$ cat config.mk
export PLATFORM = ihp-sg13g2
export DESIGN_NAME = spi_slave_shifter
export DESIGN_NICKNAME = d
export VERILOG_FILES = /design/src/rtl/spi_slave_shifter_pkg.sv /design/src/rtl/spi_sync_edge.sv /design/src/rtl/spi_slave_shifter.sv
export SDC_FILE = /design/constraint.sdc
export NUM_CORES = 1
export LEC_CHECK = 0
export BUFFER_PORTS_ARGS = -buffer_cell sg13g2_buf_2
export CAP_MARGIN = 20
export CORE_MARGIN = 24
export CORE_UTILIZATION = 52
export CTS_CLUSTER_DIAMETER = 100
export DETAILED_ROUTE_END_ITERATION = 7
export GPL_TIMING_DRIVEN = 0
export PLACE_DENSITY_LB_ADDON = 0.05
export SLEW_MARGIN = 20
export SYNTH_ARGS = -nofsm -noshare
export SYNTH_HDL_FRONTEND = slang
export SYNTH_SLANG_ARGS = --single-unit
$ cat constraint.sdc
create_clock -name PCLK -period 1.4 [get_ports PCLK]
set_input_delay 0.42 -clock PCLK [delete_from_list [all_inputs] [get_ports PCLK]]
set_output_delay 0.42 -clock PCLK [all_outputs]
set_load 0.05 [all_outputs]
$ cat src/rtl/spi_slave_shifter_pkg.sv
// Shared types and defaults for the SPI responder shifter.
package spi_slave_shifter_pkg;

  // Responder FSM: IDLE waits for slave select, SHIFT moves bits.
  typedef enum logic {
    ST_IDLE  = 1'b0,
    ST_SHIFT = 1'b1
  } state_e;

  localparam int DATA_W_DEF = 8;
  localparam int SYNC_DEF   = 2;

  // Idle level of the pin synchronizers: ss idles high, sclk/mosi low.
  localparam logic SS_IDLE   = 1'b1;
  localparam logic SCLK_IDLE = 1'b0;

endpackage

$ cat src/rtl/spi_sync_edge.sv
// Multi-flop synchronizer for an asynchronous pin, with one-cycle
// rise/fall pulses derived from the synchronized value.
module spi_sync_edge #(
  parameter int   STAGES  = 2,
  parameter logic RST_VAL = 1'b0
) (
  input  logic i_clk,
  input  logic i_rst,
  input  logic i_d,
  output logic o_rise,
  output logic o_fall
);

  logic [STAGES-1:0] r_sync;
  logic              r_prev;

  // Shift the pin through the synchronizer and remember the last synced value.
  always_ff @(posedge i_clk) begin
    if (i_rst) begin
      r_sync <= {STAGES{RST_VAL}};
      r_prev <= RST_VAL;
    end else begin
      r_sync <= {r_sync[STAGES-2:0], i_d};
      r_prev <= r_sync[STAGES-1];
    end
  end

  assign o_rise =  r_sync[STAGES-1] & ~r_prev;
  assign o_fall = ~r_sync[STAGES-1] &  r_prev;

endmodule

$ cat src/rtl/spi_slave_shifter.sv
// SPI responder: oversamples sclk/ss/mosi in PCLK, shifts rx bits into
// rx_data_o and drives miso_o from a one-entry transmit holding buffer.
module spi_slave_shifter
  import spi_slave_shifter_pkg::*;
#(
  parameter int DATA_W      = DATA_W_DEF,
  parameter int SYNC_STAGES = SYNC_DEF
) (
  input  logic              PCLK,
  input  logic              PRESET,
  input  logic              spe_i,
  input  logic              cpol_i,
  input  logic              cpha_i,
  input  logic              lsbfe_i,
  input  logic              sclk_i,
  input  logic              ss_i,
  input  logic              mosi_i,
  output logic              miso_o,
  output logic              miso_oe_o,
  input  logic [DATA_W-1:0] tx_data_i,
  input  logic              tx_valid_i,
  output logic              tx_ready_o,
  output logic [DATA_W-1:0] rx_data_o,
  output logic              rx_valid_o,
  input  logic              rx_ready_i,
  output logic              busy_o,
  output logic              overrun_o,
  output logic              underrun_o,
  output logic              abort_o
);

  localparam int                CNT_W    = $clog2(DATA_W) + 1;
  localparam logic [CNT_W-1:0] CNT_LAST = CNT_W'(DATA_W);

  // Bit currently presented on the wire for a given shifter image.
  function automatic logic f_pick(input logic [DATA_W-1:0] v, input logic lsb);
    return lsb ? v[0] : v[DATA_W-1];
  endfunction

  // Shifter image after the presented bit has been consumed.
  function automatic logic [DATA_W-1:0] f_adv(input logic [DATA_W-1:0] v, input logic lsb);
    return lsb ? (v >> 1) : (v << 1);
  endfunction

  logic w_sclk_rise, w_sclk_fall, w_ss_rise, w_ss_fall;
  logic [SYNC_STAGES-1:0] r_mosi_sync;
  logic w_mosi;

  spi_sync_edge #(.STAGES(SYNC_STAGES), .RST_VAL(SCLK_IDLE)) u_sclk_sync (
    .i_clk (PCLK),
    .i_rst (PRESET),
    .i_d   (sclk_i),
    .o_rise(w_sclk_rise),
    .o_fall(w_sclk_fall)
  );

  spi_sync_edge #(.STAGES(SYNC_STAGES), .RST_VAL(SS_IDLE)) u_ss_sync (
    .i_clk (PCLK),
    .i_rst (PRESET),
    .i_d   (ss_i),
    .o_rise(w_ss_rise),
    .o_fall(w_ss_fall)
  );

  // mosi only needs synchronizing; it is sampled on sclk edges.
  always_ff @(posedge PCLK) begin
    if (PRESET) r_mosi_sync <= '0;
    else        r_mosi_sync <= {r_mosi_sync[SYNC_STAGES-2:0], mosi_i};
  end
  assign w_mosi = r_mosi_sync[SYNC_STAGES-1];

  state_e r_state, w_next_state;
  logic   r_cpol, r_cpha, r_lsbfe;
  logic [CNT_W-1:0]  r_bitcnt;
  logic [DATA_W-1:0] r_tx_sh, r_rx_sh, r_buf;
  logic              r_buf_full;

  logic w_lead, w_trail;
  logic w_start, w_exit, w_abort, w_sample, w_shift_out, w_reload;
  logic w_boundary, w_load, w_load_cpha, w_load_lsb;
  logic [CNT_W-1:0]  w_cnt_inc;
  logic [DATA_W-1:0] w_rx_next, w_load_byte;

  // Leading edge leaves the latched idle level, trailing edge returns to it.
  assign w_lead  = r_cpol ? w_sclk_fall : w_sclk_rise;
  assign w_trail = r_cpol ? w_sclk_rise : w_sclk_fall;

  // State register.
  always_ff @(posedge PCLK) begin
    if (PRESET) r_state <= ST_IDLE;
    else        r_state <= w_next_state;
  end

  // Next state and per-cycle actions; spe drop beats ss rise beats sclk edges.
  always_comb begin
    w_next_state = r_state;
    w_start      = 1'b0;
    w_exit       = 1'b0;
    w_abort      = 1'b0;
    w_sample     = 1'b0;
    w_shift_out  = 1'b0;
    w_reload     = 1'b0;
    case (r_state)
      ST_IDLE: begin
        if (spe_i && w_ss_fall) begin
          w_start      = 1'b1;
          w_next_state = ST_SHIFT;
        end
      end
      ST_SHIFT: begin
        if (!spe_i) begin
          w_exit       = 1'b1;
          w_next_state = ST_IDLE;
        end else if (w_ss_rise) begin
          w_exit       = 1'b1;
          w_abort      = (r_bitcnt != '0);
          w_next_state = ST_IDLE;
        end else if (w_lead) begin
          if (r_cpha) w_shift_out = 1'b1;
          else        w_sample    = 1'b1;
        end else if (w_trail) begin
          if (r_cpha)                w_sample    = 1'b1;
          else if (r_bitcnt == '0)   w_reload    = 1'b1;
          else                       w_shift_out = 1'b1;
        end
      end
      default: w_next_state = ST_IDLE;
    endcase
  end

  assign w_cnt_inc   = r_bitcnt + CNT_W'(1);
  assign w_boundary  = w_sample && (w_cnt_inc == CNT_LAST);
  // CPHA=1 reloads right at the byte boundary; CPHA=0 waits for the trailing edge.
  assign w_load      = w_start | w_reload | (w_boundary & r_cpha);
  assign w_load_cpha = w_start ? cpha_i  : r_cpha;
  assign w_load_lsb  = w_start ? lsbfe_i : r_lsbfe;
  assign w_load_byte = r_buf_full ? r_buf : '0;
  assign w_rx_next   = r_lsbfe ? {w_mosi, r_rx_sh[DATA_W-1:1]}
                               : {r_rx_sh[DATA_W-2:0], w_mosi};

  // Datapath: mode latch, bit counter, rx/tx shifters, holding buffer, pulses.
  always_ff @(posedge PCLK) begin
    if (PRESET) begin
      r_cpol     <= 1'b0;
      r_cpha     <= 1'b0;
      r_lsbfe    <= 1'b0;
      r_bitcnt   <= '0;
      r_tx_sh    <= '0;
      r_rx_sh    <= '0;
      r_buf      <= '0;
      r_buf_full <= 1'b0;
      miso_o     <= 1'b0;
      rx_data_o  <= '0;
      rx_valid_o <= 1'b0;
      overrun_o  <= 1'b0;
      underrun_o <= 1'b0;
      abort_o    <= 1'b0;
    end else begin
      overrun_o  <= 1'b0;
      underrun_o <= 1'b0;
      abort_o    <= w_abort;

      if (w_start) begin
        r_cpol     <= cpol_i;
        r_cpha     <= cpha_i;
        r_lsbfe    <= lsbfe_i;
        underrun_o <= ~r_buf_full;
      end

      if (w_start || w_exit)                r_bitcnt <= '0;
      else if (w_sample)                    r_bitcnt <= w_boundary ? '0 : w_cnt_inc;

      if (w_start || w_exit)                r_rx_sh <= '0;
      else if (w_sample)                    r_rx_sh <= w_rx_next;

      // A completion in the same cycle as an accept keeps rx_valid_o high.
      if (w_boundary) begin
        rx_data_o  <= w_rx_next;
        rx_valid_o <= 1'b1;
        overrun_o  <= rx_valid_o & ~rx_ready_i;
      end else if (rx_ready_i) begin
        rx_valid_o <= 1'b0;
      end

      // CPHA=0 presents bit0 at load; CPHA=1 waits for the first leading edge.
      if (w_load) begin
        if (!w_load_cpha) begin
          miso_o  <= f_pick(w_load_byte, w_load_lsb);
          r_tx_sh <= f_adv(w_load_byte, w_load_lsb);
        end else begin
          r_tx_sh <= w_load_byte;
        end
      end else if (w_shift_out) begin
        miso_o  <= f_pick(r_tx_sh, r_lsbfe);
        r_tx_sh <= f_adv(r_tx_sh, r_lsbfe);
      end
      if (w_exit) miso_o <= 1'b0;

      // A write into an empty buffer lands after any load that empties it.
      if (w_load) r_buf_full <= 1'b0;
      if (tx_valid_i && !r_buf_full) begin
        r_buf      <= tx_data_i;
        r_buf_full <= 1'b1;
      end
    end
  end

  assign tx_ready_o = ~r_buf_full;
  assign busy_o     = (r_state == ST_SHIFT);
  assign miso_oe_o  = (r_state == ST_SHIFT);

endmodule

Word level (Yosys, flattened, before mapping)
Cells that the tools add are included.
{ "word_totals": {"out_inout_bits": 16, "register_bits": 54, "wordCells": 108, "inputBits": 19} }
{ "op_classes": {"bitwise_logic": 19, "n_eq_ne": 2, "add_sub_neg": 1, "reduce_logical": 16, "muxes": 50} }
{ "ops": {"columns": ["operator", "n"], "rows": [
  ["$mux W8", 7],
  ["$mux W1", 41],
  ["$not A1 Y1", 11],
  ["$reduce_or A2 Y1", 4],
  ["$and A1 B1 Y1", 6],
  ["$reduce_bool A2 Y1", 3],
  ["$add A4 B1 Y4 const B", 1],
  ["$eq A4 B4 Y1 const B", 1],
  ["$logic_not A4 Y1", 1],
  ["$mux W4", 1],
  ["$reduce_bool A4 Y1", 1],
  ["$reduce_or A4 Y1", 1],
  ["$logic_and A1 B1 Y1", 3],
  ["$ne A2 B2 Y1 const B", 1],
  ["$or A1 B1 Y1", 2],
  ["$pmux W1 S2", 1],
  ["$reduce_and A2 Y1", 1],
  ["$logic_not A1 Y1", 1],
  ["$logic_or A1 B1 Y1", 1]
]} }

Logic depth before layout (Yosys ltp)
Gate-level depths: netlist (run 1).
{ "depth": {"word_depth": 13, "ltp_mapped": 7, "depth_no_buf": 6} }

Cells and area by module
Synthesis (run 1) repeated with hierarchy kept, for this count alone.
{ "unflattened": {"hier_cells": 302, "area_unflattened_um2": 5120.2} }
{ "by_module_without_submodules": {"columns": ["mod", "seq_area_each_um2", "instances", "cells_per_inst", "area_per_inst_um2"], "rows": [
  ["spi_slave_shifter", 2351.5, 1, 284, 4710.1],
  ["spi_sync_edge (u_sclk_sync)", 147.0, 1, 9, 210.5],
  ["spi_sync_edge (u_ss_sync)", 147.0, 1, 9, 199.6]
]} }

Worst setup path before layout (run 1)
Ideal clock, no wire load.
{ "synth_path": {"path_kind": "input to register", "startpoint": "input spe_i", "endpoint": "register r_tx_sh[6]", "setup_ns": 0.138, "required_time_ns": 1.262, "slack_ns": -0.019, "stages": 7, "arrival_ns": 1.281, "path_buffers": 1, "path_cell_list": "nand2_2 > nand2b_2 > or4_1 > nand2_2 > buf_8 > nand4_1 > a221oi_1"} }
{ "synth_between": {"elab_chain_len": 7, "elab_cells_between_ends": 19, "cone_classes": "13 x mux; 3 x bitwise; 3 x reduce/logical"} }
{ "synth_lines": {"columns": ["element", "line_no", "rtl"], "rows": [
  ["start, declared", "spi_slave_shifter.sv:11", "input logic spe_i,"],
  ["$logic_and A1 B1 Y1", "spi_slave_shifter.sv:105", "if (spe_i && w_ss_fall) begin"],
  ["$mux W1", "spi_slave_shifter.sv:105", null],
  ["$mux W1", "spi_slave_shifter.sv:103", "case (r_state)"],
  ["$mux W1", null, null],
  ["$mux W8", "spi_slave_shifter.sv:42", "return lsb ? (v >> 1) : (v << 1);"],
  ["$mux W8", "spi_slave_shifter.sv:187", "if (!w_load_cpha) begin"],
  ["$mux W8", "spi_slave_shifter.sv:186", "if (w_load) begin"],
  ["end signal, assigned", "spi_slave_shifter.sv:189", "r_tx_sh <= f_adv(w_load_byte, w_load_lsb);"],
  ["end signal, assigned", "spi_slave_shifter.sv:191", "r_tx_sh <= w_load_byte;"],
  ["end signal, assigned", "spi_slave_shifter.sv:195", "r_tx_sh <= f_adv(r_tx_sh, r_lsbfe);"],
  ["end, declared", "spi_slave_shifter.sv:75", "logic [DATA_W-1:0] r_tx_sh, r_rx_sh, r_buf;"]
]} }
Parallel ways exist; a longest one is shown, timed or not.
A chain may end at the register's enable or synchronous reset.

Worst setup path in the final report (run 1)
{ "layout_path": {"startpoint": "register r_cpha", "endpoint": "register r_tx_sh[6]"} }
{ "layout_between": {"elab_chain_len": 10, "elab_cells_between_ends": 27, "cone_classes": "22 x mux; 3 x bitwise; 2 x reduce/logical"} }
{ "layout_lines": {"columns": ["element", "line_no", "rtl"], "rows": [
  ["start, declared", "spi_slave_shifter.sv:73", "logic r_cpol, r_cpha, r_lsbfe;"],
  ["start signal, assigned", "spi_slave_shifter.sv:165", "r_cpha <= cpha_i;"],
  ["$mux W1", "spi_slave_shifter.sv:119, spi_slave_shifter.sv:122", null],
  ["$mux W1", "spi_slave_shifter.sv:121", "end else if (w_trail) begin"],
  ["$mux W1", "spi_slave_shifter.sv:118", "end else if (w_lead) begin"],
  ["$mux W1", "spi_slave_shifter.sv:114", "end else if (w_ss_rise) begin"],
  ["$mux W1", "spi_slave_shifter.sv:111", "if (!spe_i) begin"],
  ["$mux W1", "spi_slave_shifter.sv:103", null],
  ["$logic_and A1 B1 Y1", "spi_slave_shifter.sv:132", "assign w_boundary = w_sample && (w_cnt_inc == CNT_LAST);"],
  ["$and A1 B1 Y1", "spi_slave_shifter.sv:134", "assign w_load = w_start | w_reload | (w_boundary & r_cpha);"],
  ["$or A1 B1 Y1", "spi_slave_shifter.sv:134", null],
  ["$mux W8 or $reduce_bool A2 Y1 (tied branches)", null, null]
]} }
Parallel ways exist; a longest one is shown, timed or not.

==> summary.txt, run 1 <==
Die Footprint -> 21670 sq um
Port-buffer cells -> 33
Setup crit end kind -> register
die width -> 147.2 um
Util after Layout -> 0.6831
yosys warns -> 1
crit path max fanout -> 8
final hold violation count -> 0
Die Y -> 147.2 um
post-layout min period -> 1.411 ns
failing checks -> negative setup slack
number of global-route vias before repair -> 2520
drc violations -> 0
Worst Max-Slew Pin Slew -> 0.3670 ns
initial antenna violation count -> 0
row count -> 25
gate count after technology mapping -> 308
power density over the cells -> 449.2 nW/um^2
final global-route overflow total -> 0
max frequency -> 0.7087 GHz
H-tree levels -> 3
gp weighted congestion -> 0.5052
worst-case clock buffer depth -> 2
diodes inserted -> 0
Synth area leader -> dfrbpq_1
MaxCap Viol Count -> 0
sequential area share after synthesis -> 0.5169
Syn Std Cell Area -> 5118 sq um
Fin Clk Skew -> 0.003596 ns
largest net degree at the start of global routing -> 9
fin crit share -> 1.008
Post-CTS Hold Fix Bufs -> 0
relative slew slack -> 0.8536
cts bufs inserted -> 9
final WL -> 9.446 mm
routed len/inst -> 21.23 um
cell leakage power -> 220.9 nW
status -> complete, but fails checks
fraction of layout cells with a size suffix above 1 -> 0.1663
number of max-fanout violations in the final report -> 0
Final HPWL DP -> 7.280 mm
Setup WS post-layout -> -0.01105 ns
ys flop type -> dfrbpq_1
Initial Utilization -> 0.5478
Syn Area/Cell -> 16.62 sq um
Final #Nets -> 464
placed cells -> 412
first-pass GRT wire length -> 14.83 mm
CTS tree -> done
Via Count -> 2412
Area Growth Syn to Fin -> 24.71%
all-layer global routing usage -> 0.05969
FILL cells -> 436
Synth area leaders -> dfrbpq_1 52%, mux2_1 6.7%, a21oi_1 4.4%
worst skew pair latency -> 0.23 ns
critical path launch point type -> register
#FFs+latches synth -> 54
tapcell count -> 0
Antenna Violating Nets Remaining -> 0
drt first pass iters -> 4
RSZ-0062 raised after global routing -> true
number of DRC markers in iteration 0 -> 131
# IOs -> 35
clk root buf -> buf_4
vias per inst -> 5.420
core area -> 9344 sq um
Slew Viols, Final -> 0
peak supply drop -> 3256 uV
WP data required -> 1.47 ns
TNS Setup -> -0.01105 ns
Post-Layout Cell Count -> 445
Reg clk slew, reported paths -> 0.05 ns
post-synth top area share -> 0.5169
final setup fails -> 1
Setup Crit Path Kind -> reg2reg
min-delay worst type -> reg2reg
Synth cell types -> 31
crit path DAT -> 1.48 ns
clk sinks -> 54
==> Yosys cell counts (8+ instances only) <==
library cell,number
inv_1,27
o21ai_1,12
nor2_1,23
a22oi_1,9
a221oi_1,9
buf_1,11
dfrbpq_1,54
nand2_1,26
mux2_1,19
nor2b_1,12
and3_1,8
nor3_1,13
a21oi_1,25
==> flip-flops by register name (all words and copies together) (netlist names) <==
register	cells
u_ss_sync.r_prev	1
busy_o	1
r_buf_full	1
u_sclk_sync.r_sync	2
r_rx_sh	8
r_buf	8
u_sclk_sync.r_prev	1
overrun_o	1
r_bitcnt	4
rx_valid_o	1
r_mosi_sync	2
r_cpol	1
miso_o	1
underrun_o	1
r_tx_sh	8
r_cpha	1
u_ss_sync.r_sync	2
rx_data_o	8
r_lsbfe	1
abort_o	1
==> repair_timing <==
action                                  CTS  global route
pin swaps                                 8            12
resized for setup                        18            12
gates cloned                              0             0
setup buffers                            12            11
endpoints found under the setup margin   17            16
==> layout by cell type, fill, tap and decap left out, types with 2 or more instances in the layout <==
master    instances
a21o_1            6
dfrbpq_2          7
inv_1            29
or4_1             2
buf_4            12
a22oi_1           9
a21oi_1          24
nor2b_2           3
nor4_2            2
a221oi_1          9
dfrbpq_1         47
and2_1            7
nor3_1           13
mux2_1           19
nand2_2           2
or2_1             4
o21ai_1          12
nor2b_1          10
nand2_1          26
tiehi            54
buf_2            40
nor2_2            2
nand3b_1          2
nand4_1           7
xnor2_1           4
buf_8             3
nand2b_1          7
and3_1            8
nand3_1           7
nor2_1           22
buf_1            42
==> through the flow <==
step / setup WS (ns) / power, mW / cell area [sq um] / hold WS (ns)
2_1_floorplan: 0.02298 / 2.266 / 5503 / 0.2464
3_3_place_gp: -0.2910 / 2.313 / 5802 / 0.2470
3_5_place_dp: -0.4646 / 2.324 / 5933 / 0.2512
4_1_cts: 0.003006 / 2.881 / 6220 / 0.2680
5_1_grt: -0.09098 / 2.972 / 6383 / 0.2782
6_report: -0.01105 / 2.867 / 6383 / 0.2660
==> critical path, cell delays in order, from the launching register on <==
cell and delay [ns]:
dfrbpq_2 0.22, nand4_1 0.14, nor2b_1 0.11, or4_1 0.24
nand2_2 0.06, buf_8 0.08, buf_16 0.07, nand4_1 0.09
a221oi_1 0.23
==> where the power goes <==
part | internal [mW] | switching, mW | total [mW]
logic | 0.0742 | 0.106 | 0.180
registers | 2.11 | 0.0171 | 2.13
clock network | 0.241 | 0.315 | 0.557
==> metal layers <==
metal	wire [um]	track usage
Metal5	0	0
Metal4	131	0
Metal3	4665	0.1068
Metal2	4649	0.1346
==> cells by family (layout without fill, tap and decap cells) <==
logic type | after synthesis | in the layout | synth area share
compound gates | 61 | 61 | 0.1251
other cells | 1 | 54 | 0.001418
mux | 19 | 19 | 0.06736
xor+xnor | 4 | 4 | 0.01134
simple gates | 126 | 126 | 0.2219
buf+inv | 43 | 127 | 0.05601
flops | 54 | 54 | 0.5169
==> final timing paths <==
| check | start | to | slack, ns | cells after the start |
|---|---|---|---|---|
| setup / recovery | r_cpha | r_tx_sh[6] | -0.01 | 8 |
| hold reg to reg | r_mosi_sync[0] | r_mosi_sync[1] | 0.27 | 1 |
| setup reg to reg | r_cpha | r_tx_sh[6] | -0.01 | 8 |
| hold / removal | r_mosi_sync[0] | r_mosi_sync[1] | 0.27 | 1 |
==> layout make-up <==
class	instances	area (sq um)	area share
Clock inverter	2	10.89	0.001706
Multi-Input combinational cell	210	2217	0.3474
Timing Repair Buffer	74	696.7	0.1092
Tie cell	54	391.9	0.06140
Clock buffer	9	130.6	0.02047
Inverter	27	147.0	0.02302
Buffer	15	130.6	0.02047
Sequential cell	54	2658	0.4164
(Power assumes the default switching activity.)
==> run 2, diff against run 1 <==
Settings changed: SETUP_SLACK_MARGIN from default to 0.3.
==> run 2 against run 1 <==
Effect of this change:
- the flow now finishes without violations
- non-clock buffer count grew 23
- utilization up 6.3 points
- routed wire length grew 11%
- count of clock-buffer cells in the layout is the same
- power grew 1.5%
- cell area grew 9.3%
- first-iteration DRC count increased by 40%
- sequential share of layout area is 3.4 points lower
- combinational power is 16% higher
- via count up 6.4%
- largest cell class unchanged
==> summary.txt, run 2 (synthesis gave the netlist of run 1 again) <==
WP data required -> 1.49 ns
vias per inst -> 5.485
Psw -> 0.4588 mW
tapcell count -> 0
placed cells -> 412
final global-route overflow total -> 0
clk root buf -> buf_4
FILL cells -> 403
share of power burned in registers -> 0.733
final setup fails -> 0
status -> finished, final reports clean
relative slew slack -> 0.8761
clk sinks -> 54
Slew Viols, Final -> 0
# IOs -> 35
Antenna Violating Nets Remaining -> 0
Setup Crit Path Kind -> reg2reg
core area -> 9344 sq um
fraction of layout cells with a size suffix above 1 -> 0.2821
routed len/inst -> 22.43 um
crit path max fanout -> 6
sw frac -> 0.1577
cell leakage power -> 198.1 nW
fin crit share -> 0.9893
Port-buffer cells -> 33
Area Growth Syn to Fin -> 36.26%
Util after Layout -> 0.7464
gp weighted congestion -> 0.5093
number of max-fanout violations in the final report -> 0
drt first pass iters -> 4
combinational share of power -> 0.072
worst-case clock buffer depth -> 2
number of DRC markers in iteration 0 -> 183
worst reg2reg path depth -> 9
diodes inserted -> 0
Initial Utilization -> 0.5478
CP max-delay cell -> dfrbpq_2
MaxCap Viol Count -> 0
CTS tree -> done
R2R Path Start -> r_bitcnt[1]
power density over the cells -> 417.1 nW/um^2
min-delay worst type -> reg2reg
number of global-route vias before repair -> 2577
Final HPWL DP -> 7.393 mm
largest net degree at the start of global routing -> 9
Reg clk slew, reported paths -> 0.05 ns
most common cell after layout, fill and taps aside -> tiehi
worst hold-check slack -> 0.2628 ns
H-tree levels -> 3
worst skew pair latency -> 0.24 ns
most frequent cells in the layout -> 54 x tiehi, 47 x buf_2, 43 x dfrbpq_1, 40 x buf_1, 28 x inv_1
die width -> 147.2 um
row count -> 25
post-route cell area -> 6975 sq um
Power Internal -> 2.450 mW
Setup crit end kind -> register
Post-Layout Cell Count -> 468
Fin Clk Skew -> 0.002251 ns
RSZ-0062 raised after global routing -> true
Clk pwr share -> 0.196
max frequency -> 0.7220 GHz
peak supply drop -> 5162 uV
initial antenna violation count -> 0
Hold Path End -> r_mosi_sync[1]
first-pass GRT wire length -> 16.19 mm
Worst Max-Slew Pin Slew -> 0.3107 ns
hold path cells -> 1
Die Footprint -> 21670 sq um
crit path DAT -> 1.47 ns
CP Cell Sequence -> buf_1 -> nor4_2 -> nor2b_2 -> or4_1 -> nand2_2 -> buf_8 -> buf_16 -> nand4_1 -> a221oi_1
min-delay src -> r_mosi_sync[0]
final WL -> 10.50 mm
Post-CTS Hold Fix Bufs -> 0
FF-to-FF End -> r_tx_sh[4]
final hold violation count -> 0
CP max stage delay -> 0.21 ns
Die Y -> 147.2 um
post-layout min period -> 1.385 ns
cts bufs inserted -> 9
area post-placement -> 5962 sq um
Final #Nets -> 487
Via Count -> 2567
all-layer global routing usage -> 0.06546
critical path launch point type -> register
R2R Setup Slk -> 0.01 ns
drc violations -> 0
run 2: cell types whose count changed in the layout (fill, tap and decap cells not counted), moves of 6 or more:
cell | previous run | this run
buf_2 | 40 | 47
nor2_1 | 22 | 9
nor3_1 | 13 | 5
buf_8 | 3 | 14
nor3_2 | 0 | 8
buf_4 | 12 | 18
nor2_2 | 2 | 15
run 2: power by group through the flow:
stage | logic (mW) | registers [mW] | clock network [mW]
2_1_floorplan | 0.113 | 2.16 | 0
3_3_place_gp | 0.157 | 2.16 | 0
3_5_place_dp | 0.168 | 2.16 | 0
4_1_cts | 0.186 | 2.13 | 0.590
5_1_grt | 0.228 | 2.13 | 0.649
6_report | 0.208 | 2.13 | 0.569
run 2: worst max-delay path, delay by kind of cell (launching register included):
kind	cells	cell delay (ns)
and+or+nand+nor	5	0.62
buffers and inverters	3	0.24
DFF	1	0.21
AOI/OAI and AO/OA	1	0.17
run 2: what timing repair did:
item / in CTS / in global routing
pin swaps: 22 / 27
setup buffers: 30 / 15
cloned: 0 / 0
resized for setup: 54 / 54
endpoints found under the setup margin: 43 / 43
hold endpoints to repair: 0 / 0
run 2: cell type report:
cell class | count | area [sq um] | area share
multi-input cells | 210 | 2348 | 0.3366
clock buffers | 9 | 130.6 | 0.01873
tie cells | 54 | 391.9 | 0.05619
clock inverters | 2 | 10.89 | 0.001561
inverters | 27 | 159.7 | 0.02289
repair buffers | 96 | 1109 | 0.1589
plain buffers | 16 | 159.7 | 0.02289
flip-flops and latches | 54 | 2665 | 0.3822
run 2: routing by layer:
metal / GRT usage / wire length [um] / vias to the layer above
Metal2: 0.1614 / 5474 / 1137
Metal3: 0.1065 / 4747 / 57
Metal5: 0 / 0 / -
Metal1: - / - / 1373
Metal4: 0 / 275 / 0
run 2: metrics by stage:
stage / setup WS (ns) / TNS (ns) / power [mW]
after floorplan: 0.05337 / 0 / 2.268
after global placement: -0.2337 / -2.349 / 2.315
after detailed placement: -0.4048 / -5.905 / 2.326
after CTS: 0.04286 / 0 / 2.906
after global routing: -0.1164 / -0.4908 / 3.009
final: 0.01499 / 0 / 2.909
run 2: how the worst max path moves through the flow:
stage,start,endpoint,slack (ns),cells past startpoint
2_1_floorplan,spe_i,r_tx_sh[3],0.05,7
3_3_place_gp,spe_i,r_tx_sh[6],-0.23,8
3_5_place_dp,spe_i,r_tx_sh[1],-0.40,9
4_1_cts,r_bitcnt[1],r_tx_sh[0],0.04,10
5_1_grt,r_bitcnt[1],r_tx_sh[0],-0.12,10
6_report,r_bitcnt[1],r_tx_sh[4],0.01,9
==> run 3, diff against run 2 <==
Settings changed: MAX_ROUTING_LAYER from default to Metal4.
==> run 3 against run 2 <==
Effect of this change:
- register-to-register slack barely moved
- die area did not move
- flip-flop and latch count did not move
- worst hold slack barely moved
- non-clock buffer count did not move
- largest cell class unchanged
- first-iteration DRC count rose by 5.5%
- count of clock-buffer cells in the layout did not move
- global-route usage rose by 2.5 points
- via count rose by 1.1%
- largest power group unchanged
- critical endpoint is now r_tx_sh[1]
- final cell count did not move
==> summary.txt, run 3 (synthesis gave the netlist of run 1 again) <==
status -> finished, final reports clean
final global-route overflow total -> 0
cell leakage power -> 197.8 nW
CTS tree -> done
Post-Place Worst Slack -> -0.4048 ns
Slew Viols, Final -> 0
gp weighted congestion -> 0.6294
row count -> 25
core area -> 9344 sq um
fraction of layout cells with a size suffix above 1 -> 0.2778
relative slew slack -> 0.8754
drt first pass iters -> 4
final hold violation count -> 0
# IOs -> 35
max frequency -> 0.7272 GHz
CP top delay family -> simple AND/OR/NAND/NOR gates
number of max-fanout violations in the final report -> 0
number of global-route vias before repair -> 2589
worst skew pair latency -> 0.23 ns
MaxCap Viol Count -> 0
vias per inst -> 5.545
Initial Utilization -> 0.5478
most common cell after layout, fill and taps aside -> tiehi
clk sinks -> 54
min-delay worst type -> reg2reg
critical path launch point type -> register
Setup crit end kind -> register
worst-case clock buffer depth -> 2
clk root buf -> buf_4
cts bufs inserted -> 9
post-layout min period -> 1.375 ns
CP max-delay cell -> dfrbpq_2
Die Footprint -> 21670 sq um
power density over the cells -> 417.7 nW/um^2
Antenna Violating Nets Remaining -> 0
Fin Clk Skew -> 0.002528 ns
drc violations -> 0
worst hold-check slack -> 0.2625 ns
Via Count -> 2595
worst path bufs/invs -> 3
initial antenna violation count -> 0
FILL cells -> 407
RSZ-0062 raised after global routing -> true
register area -> 2665 sq um
Setup WS post-layout -> 0.02477 ns
Reg clk slew, reported paths -> 0.05 ns
all-layer global routing usage -> 0.09076
routed len/inst -> 22.30 um
final setup fails -> 0
area of the multi-input gates -> 2344 sq um
final WL -> 10.44 mm
number of DRC markers in iteration 0 -> 193
Port-buffer cells -> 33
Util after Layout -> 0.7443
Final HPWL DP -> 7.393 mm
peak supply drop -> 5153 uV
Die Y -> 147.2 um
Final #Nets -> 487
crit path DAT -> 1.46 ns
WP data required -> 1.49 ns
CP max stage delay -> 0.21 ns
largest net degree at the start of global routing -> 9
Worst Max-Slew Pin Slew -> 0.3125 ns
crit path max fanout -> 6
most frequent cells in the layout -> 54 x tiehi, 47 x buf_2, 43 x dfrbpq_1, 41 x buf_1, 28 x inv_1
fin crit share -> 0.9823
Area Growth Syn to Fin -> 35.87%
Setup Crit Path Kind -> reg2reg
first-pass GRT wire length -> 16.21 mm
Post-CTS Hold Fix Bufs -> 0
H-tree levels -> 3
tapcell count -> 0
TNS Setup -> 0 ns
diodes inserted -> 0
die width -> 147.2 um
CP Cell Sequence -> buf_1 -> nor4_2 -> nor2b_2 -> or4_1 -> nand2_2 -> buf_8 -> buf_16 -> nand4_1 -> a221oi_1
## run 3: changes by cell type in the layout (fill, tap and decap cells not counted)
| cell | delta |
|---|---|
| nor2b_1 | +1 |
| nor2b_2 | -1 |
| buf_8 | -1 |
| buf_1 | +1 |
## run 3: power breakdown
group / switching [mW] / total [mW] / internal (mW)
combinational: 0.114 / 0.208 / 0.0932
sequential: 0.0169 / 2.13 / 2.11
clock: 0.324 / 0.566 / 0.242
total: 0.456 / 2.91 / 2.45
## run 3: per-layer routing
metal	GRT usage	wire length, um
Metal4	0	406
Metal5	-	0
Metal3	0.1065	4727
Metal2	0.1610	5304
## run 3: layout make-up
class / count / area share
Clock inverter: 2 / 0.001565
Buffer: 16 / 0.02322
Multi-Input combinational cell: 210 / 0.3371
Clock buffer: 9 / 0.01878
Inverter: 27 / 0.02296
Tie cell: 54 / 0.05635
Sequential cell: 54 / 0.3832
Timing Repair Buffer: 96 / 0.1568
## run 3: worst paths after layout
check | start | endpoint | slack [ns] | depth (start not counted)
min | r_mosi_sync[0] | r_mosi_sync[1] | 0.26 | 1
max | r_bitcnt[1] | r_tx_sh[1] | 0.02 | 9
max reg2reg | r_bitcnt[1] | r_tx_sh[1] | 0.02 | 9
min reg2reg | r_mosi_sync[0] | r_mosi_sync[1] | 0.26 | 1
## run 3: metrics by stage
step                instance area [sq um]  total power, mW  instances
finish                               6955            2.905        468
global route                         6955            3.007        468
CTS                                  6577            2.906        453
detailed placement                   5962            2.326        412
global placement                     5831            2.315        394
floorplan                            5532            2.268        361
## run 3: timing repair
item                                    in CTS  in global routing
gates resized for setup                     54                 51
endpoints found under the setup margin      43                 43
pin swaps                                   22                 24
setup buffers                               30                 15
